File: src/rtl/sipo_word_rx_if.sv
// Serial-in / word-out bundle for sipo_word_rx: serial input side, valid/ready word output side.
interface sipo_word_rx_if #(
  parameter int WIDTH = 8
) ();
  logic             en_sipo;
  logic             valid;
  logic             data_in;
  logic             out_ready;
  logic [WIDTH-1:0] data_out;
  logic             out_valid;
  logic             overrun;
  logic             parity_err;

  modport master (
    output en_sipo, valid, data_in, out_ready,
    input  data_out, out_valid, overrun, parity_err
  );

  modport slave (
    input  en_sipo, valid, data_in, out_ready,
    output data_out, out_valid, overrun, parity_err
  );
endinterface

File: src/rtl/sipo_word_rx.sv
// WIDTH-bit serial-to-parallel receiver with a one-entry valid/ready output buffer and sticky overrun.
// Define SIPO_PARITY_EN to expect a trailing parity bit after each word and report parity_err.
module sipo_word_rx #(
  parameter int WIDTH      = 8,
  parameter bit MSB_FIRST  = 1'b0,
  parameter bit PARITY_ODD = 1'b0
) (
  input  logic          clk,
  input  logic          rst,
  sipo_word_rx_if.slave bus
);

  typedef enum logic [1:0] {
    IDLE = 2'd0,
    DATA = 2'd1,
    PAR  = 2'd2
  } state_t;

  localparam int            CW   = $clog2(WIDTH + 1);
  localparam logic [CW-1:0] LAST = CW'(WIDTH - 1);
`ifdef SIPO_PARITY_EN
  localparam bit PAR_EN = 1'b1;
`else
  localparam bit PAR_EN = 1'b0;
`endif

  state_t           state_r;
  state_t           state_nxt_s;
  logic [WIDTH-1:0] shift_r;
  logic [WIDTH-1:0] shift_nxt_s;
  logic [WIDTH-1:0] word_s;
  logic [WIDTH-1:0] data_r;
  logic [CW-1:0]    cnt_r;
  logic             out_valid_r;
  logic             overrun_r;
  logic             parity_err_r;
  logic             sample_s;
  logic             in_par_s;
  logic             last_data_s;
  logic             push_s;
  logic             pop_s;
  logic             par_bad_s;

  // State register
  always_ff @(posedge clk or negedge rst) begin
    if (!rst) begin
      state_r <= IDLE;
    end else begin
      state_r <= state_nxt_s;
    end
  end

  // Next-state decode; dropping en_sipo always returns to IDLE
  always_comb begin
    state_nxt_s = state_r;
    if (!bus.en_sipo) begin
      state_nxt_s = IDLE;
    end else begin
      case (state_r)
        IDLE, DATA: begin
          if (PAR_EN && last_data_s) begin
            state_nxt_s = PAR;
          end else begin
            state_nxt_s = DATA;
          end
        end
        PAR: begin
          if (sample_s) begin
            state_nxt_s = DATA;
          end else begin
            state_nxt_s = PAR;
          end
        end
        default: state_nxt_s = IDLE;
      endcase
    end
  end

  // Output decode: sampling, shift direction, word completion and parity check
  always_comb begin
    sample_s    = bus.en_sipo & bus.valid;
    in_par_s    = (state_r == PAR);
    last_data_s = sample_s && !in_par_s && (cnt_r == LAST);
    pop_s       = out_valid_r & bus.out_ready;
    if (MSB_FIRST) begin
      shift_nxt_s = {shift_r[WIDTH-2:0], bus.data_in};
    end else begin
      shift_nxt_s = {bus.data_in, shift_r[WIDTH-1:1]};
    end
    if (in_par_s) begin
      // shift_r already holds the complete data word; this bit is parity only
      push_s    = sample_s;
      word_s    = shift_r;
      par_bad_s = ((^shift_r) ^ bus.data_in) != PARITY_ODD;
    end else begin
      push_s    = last_data_s && !PAR_EN;
      word_s    = shift_nxt_s;
      par_bad_s = 1'b0;
    end
  end

  // Shift register and bit counter; cleared whenever the block is disabled
  always_ff @(posedge clk or negedge rst) begin
    if (!rst) begin
      shift_r <= {WIDTH{1'b0}};
      cnt_r   <= {CW{1'b0}};
    end else if (!bus.en_sipo) begin
      shift_r <= {WIDTH{1'b0}};
      cnt_r   <= {CW{1'b0}};
    end else if (sample_s && !in_par_s) begin
      shift_r <= shift_nxt_s;
      cnt_r   <= (cnt_r == LAST) ? {CW{1'b0}} : (cnt_r + CW'(1));
    end
  end

  // Output buffer: a completing word may replace the one being consumed in the same cycle
  always_ff @(posedge clk or negedge rst) begin
    if (!rst) begin
      data_r       <= {WIDTH{1'b0}};
      out_valid_r  <= 1'b0;
      parity_err_r <= 1'b0;
    end else if (push_s && (!out_valid_r || bus.out_ready)) begin
      data_r       <= word_s;
      out_valid_r  <= 1'b1;
      parity_err_r <= par_bad_s;
    end else if (pop_s) begin
      out_valid_r  <= 1'b0;
      parity_err_r <= 1'b0;
    end
  end

  // Sticky overrun, cleared only by reset or disabling the block
  always_ff @(posedge clk or negedge rst) begin
    if (!rst) begin
      overrun_r <= 1'b0;
    end else if (!bus.en_sipo) begin
      overrun_r <= 1'b0;
    end else if (push_s && out_valid_r && !bus.out_ready) begin
      overrun_r <= 1'b1;
    end
  end

  assign bus.data_out   = data_r;
  assign bus.out_valid  = out_valid_r;
  assign bus.overrun    = overrun_r;
  assign bus.parity_err = parity_err_r;

endmodule
File: src/flat_wrapper.sv
// flat-port wrapper written by rule: the top's interface ports become plain ports
module sipo_word_rx_flat 
#(
  parameter int WIDTH      = 8,
  parameter bit MSB_FIRST  = 1'b0,
  parameter bit PARITY_ODD = 1'b0
)
  (clk, rst, bus_en_sipo, bus_valid, bus_data_in, bus_out_ready, bus_data_out, bus_out_valid, bus_overrun, bus_parity_err);
  sipo_word_rx_if #(.WIDTH(WIDTH)) bus_i ();
  input  logic clk;
  input  logic rst;
  input wire logic [$bits(bus_i.en_sipo)-1:0] bus_en_sipo;
  input wire logic [$bits(bus_i.valid)-1:0] bus_valid;
  input wire logic [$bits(bus_i.data_in)-1:0] bus_data_in;
  input wire logic [$bits(bus_i.out_ready)-1:0] bus_out_ready;
  output wire logic [$bits(bus_i.data_out)-1:0] bus_data_out;
  output wire logic [$bits(bus_i.out_valid)-1:0] bus_out_valid;
  output wire logic [$bits(bus_i.overrun)-1:0] bus_overrun;
  output wire logic [$bits(bus_i.parity_err)-1:0] bus_parity_err;
  assign bus_i.en_sipo = bus_en_sipo;
  assign bus_i.valid = bus_valid;
  assign bus_i.data_in = bus_data_in;
  assign bus_i.out_ready = bus_out_ready;
  assign bus_data_out = bus_i.data_out;
  assign bus_out_valid = bus_i.out_valid;
  assign bus_overrun = bus_i.overrun;
  assign bus_parity_err = bus_i.parity_err;
  sipo_word_rx #(.WIDTH(WIDTH), .MSB_FIRST(MSB_FIRST), .PARITY_ODD(PARITY_ODD)) u_core (.clk(clk), .rst(rst), .bus(bus_i));
endmodule
File: config.mk
export PLATFORM = ihp-sg13g2
export DESIGN_NAME = sipo_word_rx_flat
export DESIGN_NICKNAME = d
export VERILOG_FILES = /design/src/rtl/sipo_word_rx_if.sv /design/src/rtl/sipo_word_rx.sv /design/src/flat_wrapper.sv
export SDC_FILE = /design/constraint.sdc
export NUM_CORES = 1
export LEC_CHECK = 0
export BUFFER_PORTS_ARGS = -buffer_cell sg13g2_buf_2
export CAP_MARGIN = 20
export CORE_UTILIZATION = 56
export DETAILED_ROUTE_END_ITERATION = 16
export PLACE_DENSITY_LB_ADDON = 0.25
export SYNTH_ARGS = -nofsm -noshare
export SYNTH_HDL_FRONTEND = slang
export SYNTH_SLANG_ARGS = --single-unit
File: constraint.sdc
create_clock -name clk -period 1.1 [get_ports clk]
set_input_delay 0 -clock clk [delete_from_list [all_inputs] [get_ports clk]]
set_output_delay 0 -clock clk [all_outputs]
set_load 0.005 [all_outputs]
==> summary.md, run 1 <==
| Metric | Value |
|---|---|
| Outcome | finished clean |
| DR vias | 803 |
| Wirelength per Cell | 20.4 um |
| Largest net degree at the start of global routing | 9 |
| Max-fanout violation count | 0 |
| Setup bufs post-CTS | 0 |
| CTS tree | built |
| Area leader, netlist | dfrbpq_1 |
| Sequential area share after synthesis | 0.556 |
| Starting DRC count in detailed routing | 54 |
| Max-slew headroom | 0.915 |
| Mapped Nets | 117 |
| RSZ-0062 raised after global routing | false |
| Critical Path Source | u_core.cnt_r[0] |
| Cells after synthesis | 111 |
| I/O pins | 17 |
| CP endpoint | u_core.bus.data_out[2] |
| Placeable Area | 3770 um2 |
| Vias in the first global route | 859 |
| HP Class | reg2reg |
| VDD IR max | 0.00272 V |
| Worst setup EP type | register |
| Top area cells in the synthesized netlist | dfrbpq_1 (56%), mux2_1 (13%), nand2_1 (6.3%) |
| YS warnings | 1 |
| Htree depth | 2 |
| Clock sink count | 25 |
| Reg clk slew, reported paths | 70 ps |
| Pre-antenna DRT Iters | 4 |
| Overall routed net length | 2.94 mm |
| Nets | 149 |
| P per Cell Area | 642 nW/um2 |
| Gr usage total | 0.0492 |
| Internal reg-to-reg setup slack | 80 ps |
| Mapped cell area | 2200 um2 |
| Die height | 97.7 um |
| Commonest non-fill, non-tap cell in the layout | dfrbpq_1 |
| GRT overflow | 0 |
| Crit path max-delay cell type | dfrbpq_1 |
| Critical R2R Launch | u_core.cnt_r[0] |
| Reg-to-Reg End | u_core.bus.data_out[2] |
| N_taps | 0 |
| Final Wtd Congestion | 0.455 |
| Antenna violations before repair | 0 |
| CP required | 1190 ps |
| Worst EP arrival | 1110 ps |
| Worst setup SP type | register |
| Share of post-route cells with drive strength above 1 | 0.188 |
| Root Buffer | buf_2 |
| CTS Buffer Depth | 2 |
| Distinct cells, synth | 20 |
| Num CTS Buffers | 5 |
| Antenna Cells | 0 |
| Max Transition Viols Final | 0 |
| Post-synthesis register bit count | 25 |
| Initial Utilization | 0.584 |
| DR vias/cell | 5.58 |
| Fmax | 977 MHz |
| Tmin final | 1020 ps |
| Die X | 97.7 um |
| Leak pwr | 95.9 nW |
| Port bufs | 16 |
| Site row count | 16 |
| Worst Tran Pin Value | 213 ps |
| DRC viols | 0 |
| HPWL Detailed | 2.28 mm |
| Layout area overhead | 12.7% |
| Most used cells in the layout excluding fill and tap cells | dfrbpq_1 (25), buf_2 (23), nand2_1 (19) |
| Clock skew | 8.75 ps |
| Critical path fanouts, max | 8 |
| CP peak stage delay | 230 ps |
| CP Cell Sequence | nand3_1 -> o21ai_1 -> nand2_2 -> buf_2 -> mux2_1 |
| Mapped Avg Cell Area | 19.9 um2 |
| Post-route ant nets | 0 |
| R2R depth | 5 |
| Final setup violation count | 0 |
| Crit Path Category | reg2reg |
| Hold violation total from the final report | 0 |
| Final worst-path cycle share | 0.931 |
| Die area | 9550 um2 |
| Yosys top cell area share | 0.556 |
| First-pass GRT wire length | 4.92 mm |
| Max-cap check violation count | 0 |
| Worst-Skew Late Latency | 200 ps |
| Layout Utilization | 0.658 |
| Final setup TNS | 0 ps |
## logic make-up after synthesis
| group | after synthesis | share of synthesized area |
|---|---|---|
| and+or+nand+nor | 40 | 0.151 |
| DFF | 25 | 0.556 |
| muxes | 16 | 0.132 |
| AOI/OAI and AO/OA | 12 | 0.0494 |
| xor gates and xnor gates | 11 | 0.0724 |
| buffers and inverters | 7 | 0.0395 |
## area by class of cell
| cell class | instances | area (um2) |
|---|---|---|
| clock buffers | 5 | 45.4 |
| clock inverters | 3 | 16.3 |
| fillers | 177 | 1290 |
| inverters | 3 | 16.3 |
| multi-input cells | 79 | 893 |
| flip-flops and latches | 25 | 1220 |
| repair buffers | 29 | 288 |
## worst max-delay path: cells and delay by family, from the launching register on
kind	cells	cell delay (ps)
flops	1	230
simple gates	2	210
compound gates	1	190
mux	1	150
buf+inv	1	140
## flip-flops by register name (all words and copies together) (netlist names)
name,cells
u_core.state_r,2
u_core.bus.out_valid,1
u_core.cnt_r,4
u_core.bus.data_out,8
u_core.shift_r,8
u_core.bus.parity_err,1
u_core.bus.overrun,1
## through the flow
step,power (W),instances,hold slack (ps),area (um2),setup slack (ps)
floorplan,0.00130,111,58.1,2200,228
global placement,0.00133,131,184,2340,138
detailed placement,0.00133,131,187,2340,106
CTS,0.00161,143,8.41,2470,70.4
global route,0.00165,144,314,2480,11.3
finish,0.00159,144,289,2480,76.3
## layer usage
layer   wire (um)  vias up  global-route usage
Metal1          -      450                   -
Metal3       1290        3              0.0738
Metal4         32        0                   0
Metal2       1620      350               0.130
Metal5          0        -                   0
## cell usage after synthesis
cell       n
o21ai_1    9
nand2b_2   1
dfrbpq_1  25
xor2_1     3
and2_1     1
nand3_1    5
nand2_2    2
buf_4      1
a21oi_1    3
nand2_1   19
nor3_1     3
nor2b_1    2
xnor2_1    8
mux2_1    16
buf_8      2
inv_1      3
nor2_1     3
buf_2      1
nand2b_1   3
nor2_2     1
## how the worst min path moves through the flow
stage               startpoint                 to  slack (ps)  cells past startpoint
2_1_floorplan        bus_valid  u_core.state_r[1]          60                      1
3_3_place_gp         bus_valid  u_core.state_r[1]         180                      2
3_5_place_dp         bus_valid  u_core.state_r[1]         190                      2
4_1_cts                    rst    u_core.cnt_r[1]           8                      1
5_1_grt        u_core.cnt_r[3]    u_core.cnt_r[3]         310                      2
6_report       u_core.cnt_r[3]    u_core.cnt_r[3]         290                      2
## what timing repair did
action / CTS / global route
hold endpoints to repair: 5 / 4
hold buffers: 4 / 1
gates resized for setup: 0 / 0
## report_power, final
group          internal (W)  switching (W)
logic             0.0000362      0.0000389
clock network     0.0000994       0.000181
registers           0.00123     0.00000833
No activity file was read; power rests on OpenSTA's default activity.
==> run 2, diff against run 1 <==
--- a/config.mk
+++ b/config.mk
@@ -5,10 +5,12 @@
 export SDC_FILE = /design/constraint.sdc
 export NUM_CORES = 1
 export LEC_CHECK = 0
+export ABC_AREA = 0
 export BUFFER_PORTS_ARGS = -buffer_cell sg13g2_buf_2
 export CAP_MARGIN = 20
 export CORE_UTILIZATION = 56
 export DETAILED_ROUTE_END_ITERATION = 16
+export MAX_ROUTING_LAYER = Metal4
 export PLACE_DENSITY_LB_ADDON = 0.25
 export SYNTH_ARGS = -nofsm -noshare
 export SYNTH_HDL_FRONTEND = slang
==> run 2 against run 1 <==
Against the previous run:
- via count decreased by 0.37%
- clock skew about the same
- clock power about the same
- routed wire length decreased by 0.14%
- sequential share of layout area unchanged
- combinational power about the same
- power about the same
- design area unchanged
==> summary.md, run 2 (synthesis gave the netlist of run 1 again) <==
| Metric | Value |
|---|---|
| P per Cell Area | 642 nW/um2 |
| Worst EP arrival | 1110 ps |
| Post-route ant nets | 0 |
| GR Util Metal4 | 0 |
| Die height | 97.7 um |
| CTS Buffer Depth | 2 |
| Metal2 Track Usage GR | 0.130 |
| Htree depth | 2 |
| Critical Path Source | u_core.cnt_r[0] |
| Fmax | 975 MHz |
| Worst-Skew Late Latency | 200 ps |
| Share of post-route cells with drive strength above 1 | 0.188 |
| Antenna violations before repair | 0 |
| Hold-fix buffers, CTS | 4 |
| DR vias | 800 |
| Final setup violation count | 0 |
| Layout area overhead | 12.7% |
| CP required | 1190 ps |
| Leak pwr | 95.9 nW |
| # resized after CTS | 0 |
| Num CTS Buffers | 5 |
| Placeable Area | 3770 um2 |
| VDD IR max | 0.00272 V |
| Outcome | finished clean |
| Overall routed net length | 2.94 mm |
| Crit Path Category | reg2reg |
| Hold_sp | u_core.cnt_r[3] |
| HP Class | reg2reg |
| Worst setup EP type | register |
| Worst setup SP type | register |
| Setup ws final | 74.0 ps |
| RSZ-0062 raised after global routing | false |
| HPWL Detailed | 2.28 mm |
| Vias in the first global route | 868 |
| Max-fanout violation count | 0 |
| Clock sink count | 25 |
| Final setup TNS | 0 ps |
| Die X | 97.7 um |
| Max Transition Viols Final | 0 |
| Port bufs | 16 |
| N_taps | 0 |
| Reg clk slew, reported paths | 70 ps |
| GR peak layer | Metal2 |
| DR vias/cell | 5.56 |
| GRT Metal3 Usage | 0.0738 |
| I/O pins | 17 |
| Worst Tran Pin Value | 213 ps |
| Antenna Cells | 0 |
| Post-Place Worst Slack | 106 ps |
| Hold violation total from the final report | 0 |
| Wirelength per Cell | 20.4 um |
| Final worst-path cycle share | 0.933 |
| Hold Slack | 289 ps |
| DRC viols | 0 |
| Max-slew headroom | 0.915 |
| Final Wtd Congestion | 0.560 |
| Max-cap check violation count | 0 |
| Pre-antenna DRT Iters | 4 |
| Nets | 149 |
| Tmin final | 1030 ps |
| First-pass GRT wire length | 4.92 mm |
| Starting DRC count in detailed routing | 54 |
| GRT overflow | 0 |
| CTS tree | built |
| Critical path fanouts, max | 8 |
| Setup bufs post-CTS | 0 |
| Site row count | 16 |
| Most used cells in the layout excluding fill and tap cells | dfrbpq_1 (25), buf_2 (23), nand2_1 (19) |
| Commonest non-fill, non-tap cell in the layout | dfrbpq_1 |
| Die area | 9550 um2 |
| Critical R2R Launch | u_core.cnt_r[0] |
| Root Buffer | buf_2 |
| Gr usage total | 0.0687 |
| Initial Utilization | 0.584 |
| Largest net degree at the start of global routing | 9 |
| Layout Utilization | 0.658 |
| Clock skew | 8.78 ps |
## run 2: layer usage
layer / vias up / wire, um
Metal5: - / 0
Metal4: 0 / 32
Metal3: 3 / 1300
Metal1: 450 / -
Metal2: 347 / 1610
## run 2: path summary, 6_finish.rpt
| kind | endpoint | slack, ps | depth (start not counted) |
|---|---|---|---|
| min in group asynchronous | u_core.state_r[0] | 380 | 2 |
| worst max-delay path | u_core.bus.data_out[2] | 70 | 5 |
| worst min-delay path | u_core.cnt_r[3] | 290 | 2 |
| worst max register to register | u_core.bus.data_out[2] | 70 | 5 |
| worst min register to register | u_core.cnt_r[3] | 290 | 2 |
| max in group asynchronous | u_core.shift_r[4] | 440 | 3 |
## run 2: worst max-delay path, stage by stage (launching register included)
cell and delay [ps]:
dfrbpq_1 230, nand3_1 130, o21ai_1 190, nand2_2 80
buf_2 140, mux2_1 150
## run 2: layout make-up
cell class / instances / area (um2)
timing repair buffer: 29 / 288
clock inverter: 3 / 16.3
inverter: 3 / 16.3
clock buffer: 5 / 45.4
fill: 177 / 1290
sequential: 25 / 1220
multi-input combinational: 79 / 893
## run 2: power breakdown
part           switching, W   total, W  internal (W)
combinational     0.0000389  0.0000751     0.0000362
clock              0.000182   0.000282     0.0000994
sequential       0.00000832    0.00124       0.00123
## run 2: per-stage QoR
| step | instances | instance area (um2) | power [W] |
|---|---|---|---|
| after CTS | 143 | 2470 | 0.00161 |
| after detailed placement | 131 | 2340 | 0.00133 |
| final | 144 | 2480 | 0.00160 |
| after global routing | 144 | 2480 | 0.00165 |
| after global placement | 131 | 2340 | 0.00133 |
| after floorplan | 111 | 2200 | 0.00130 |
==> run 3, diff against run 2 <==
==> constraint.sdc (replaced) <==
create_clock -name clk -period 1.1 [get_ports clk]
set_input_delay 0.22 -clock clk [delete_from_list [all_inputs] [get_ports clk]]
set_output_delay 0.22 -clock clk [all_outputs]
set_load 0.005 [all_outputs]
==> run 3 against run 2 <==
Against the previous run:
- register-to-register slack improved by 40 ps
- highest routed layer unchanged
- design area decreased by 2.7%
- power decreased by 0.45%
- combinational power decreased by 12%
- routed wire length increased by 0.58%
- final cell count decreased by 2.1%
- core utilization decreased by 1.8 points
- die area unchanged
- sequential power about the same
- via count decreased by 0.75%
- clock skew decreased by 1.1 ps
- global-route usage decreased by 0.28 points
==> summary.md, run 3 (synthesis gave the netlist of run 1 again) <==
| Metric | Value |
|---|---|
| N_taps | 0 |
| I/O pins | 17 |
| Largest net degree at the start of global routing | 9 |
| Final worst-path cycle share | 0.896 |
| Port bufs | 16 |
| Wirelength per Cell | 20.9 um |
| GRT overflow | 0 |
| Critical Path Source | u_core.state_r[1] |
| Worst Tran Pin Value | 220 ps |
| Max-fanout violation count | 0 |
| Worst setup EP type | register |
| Clock sink count | 25 |
| Antenna violations before repair | 0 |
| Fmax | 1010 MHz |
| Max Transition Viols Final | 0 |
| CP required | 1190 ps |
| Site row count | 16 |
| Placeable Area | 3770 um2 |
| R2R depth | 4 |
| Reg-to-Reg End | u_core.bus.data_out[5] |
| Clock skew | 7.73 ps |
| CP endpoint | u_core.bus.data_out[5] |
| Internal reg-to-reg setup slack | 110 ps |
| Worst-Skew Late Latency | 200 ps |
| Post-Place Worst Slack | 105 ps |
| Num CTS Buffers | 5 |
| VDD IR max | 0.00530 V |
| Gr usage total | 0.0659 |
| HP Class | in2reg |
| CTS tree | built |
| P per Cell Area | 657 nW/um2 |
| First-pass GRT wire length | 4.69 mm |
| Final Wtd Congestion | 0.558 |
| HPWL Detailed | 2.36 mm |
| Worst setup SP type | register |
| DRC viols | 0 |
| Commonest non-fill, non-tap cell in the layout | dfrbpq_1 |
| Crit Path Category | reg2reg |
| Share of post-route cells with drive strength above 1 | 0.191 |
| DR vias | 794 |
| Final setup TNS | 0 ps |
| Final setup violation count | 0 |
| Critical R2R Launch | u_core.state_r[1] |
| # resized after CTS | 0 |
| Pre-antenna DRT Iters | 4 |
| Die height | 97.7 um |
| Outcome | finished clean |
| Layout area overhead | 9.63% |
| Worst EP arrival | 1070 ps |
| Nets | 146 |
| Antenna Cells | 0 |
| Tmin final | 985 ps |
| RSZ-0062 raised after global routing | false |
| Most used cells in the layout excluding fill and tap cells | dfrbpq_1 (25), buf_2 (23), nand2_1 (19) |
| Starting DRC count in detailed routing | 60 |
| Leak pwr | 97.3 nW |
| Die X | 97.7 um |
| CTS Buffer Depth | 2 |
| Reg clk slew, reported paths | 80 ps |
| DR vias/cell | 5.63 |
| Initial Utilization | 0.584 |
| Critical path fanouts, max | 7 |
| Max-cap check violation count | 0 |
| Htree depth | 2 |
| Overall routed net length | 2.95 mm |
| Setup bufs post-CTS | 0 |
| Hold-fix buffers, CTS | 0 |
| Vias in the first global route | 796 |
| Hold violation total from the final report | 0 |
| Max-slew headroom | 0.912 |
| Root Buffer | buf_2 |
| Post-route ant nets | 0 |
| Setup ws final | 115 ps |
| Die area | 9550 um2 |
## run 3: how the worst min path moves through the flow
stage                          startpoint                 to  slack [ps]  cells after the start
after detailed placement  u_core.cnt_r[3]    u_core.cnt_r[3]         270                      2
after global routing            bus_valid  u_core.state_r[1]         180                      2
after CTS                       bus_valid  u_core.state_r[1]         180                      2
final                           bus_valid  u_core.state_r[1]         190                      2
after global placement    u_core.cnt_r[3]    u_core.cnt_r[3]         270                      2
after floorplan           u_core.cnt_r[3]    u_core.cnt_r[3]         250                      2
## run 3: worst max-delay path: stages (launching register included)
cell and delay [ps]:
dfrbpq_1 220, nor2b_1 180, buf_2 170, mux2_1 180
mux2_1 110
## run 3: where the power goes
part	switching (W)	internal, W
combinational	0.0000387	0.0000272
sequential	0.00000804	0.00123
clock	0.000185	0.0000996
## run 3: stage by stage
stage | std cells | utilization | hold slack (ps) | power (W) | area [um2]
5_1_grt | 141 | 0.640 | 177 | 0.00163 | 2420
6_report | 141 | 0.640 | 186 | 0.00159 | 2420
2_1_floorplan | 111 | - | 255 | 0.00130 | 2200
3_5_place_dp | 133 | 0.624 | 275 | 0.00133 | 2360
3_3_place_gp | 133 | 0.624 | 273 | 0.00133 | 2360
4_1_cts | 141 | 0.640 | 185 | 0.00159 | 2420
## run 3: area by class of cell
type                       instances  area (um2)
clock buffer                       5        45.4
clock inverter                     3        16.3
fill                             185        1360
inverter                           3        16.3
multi-input combinational         79         893
sequential                        25        1220
timing repair buffer              26         221
## run 3: layer usage
layer,track usage,up-vias,routed length [um]
Metal5,-,-,0
Metal4,0,0,37
Metal3,0.0727,9,1280
Metal2,0.123,337,1640
Metal1,-,448,-
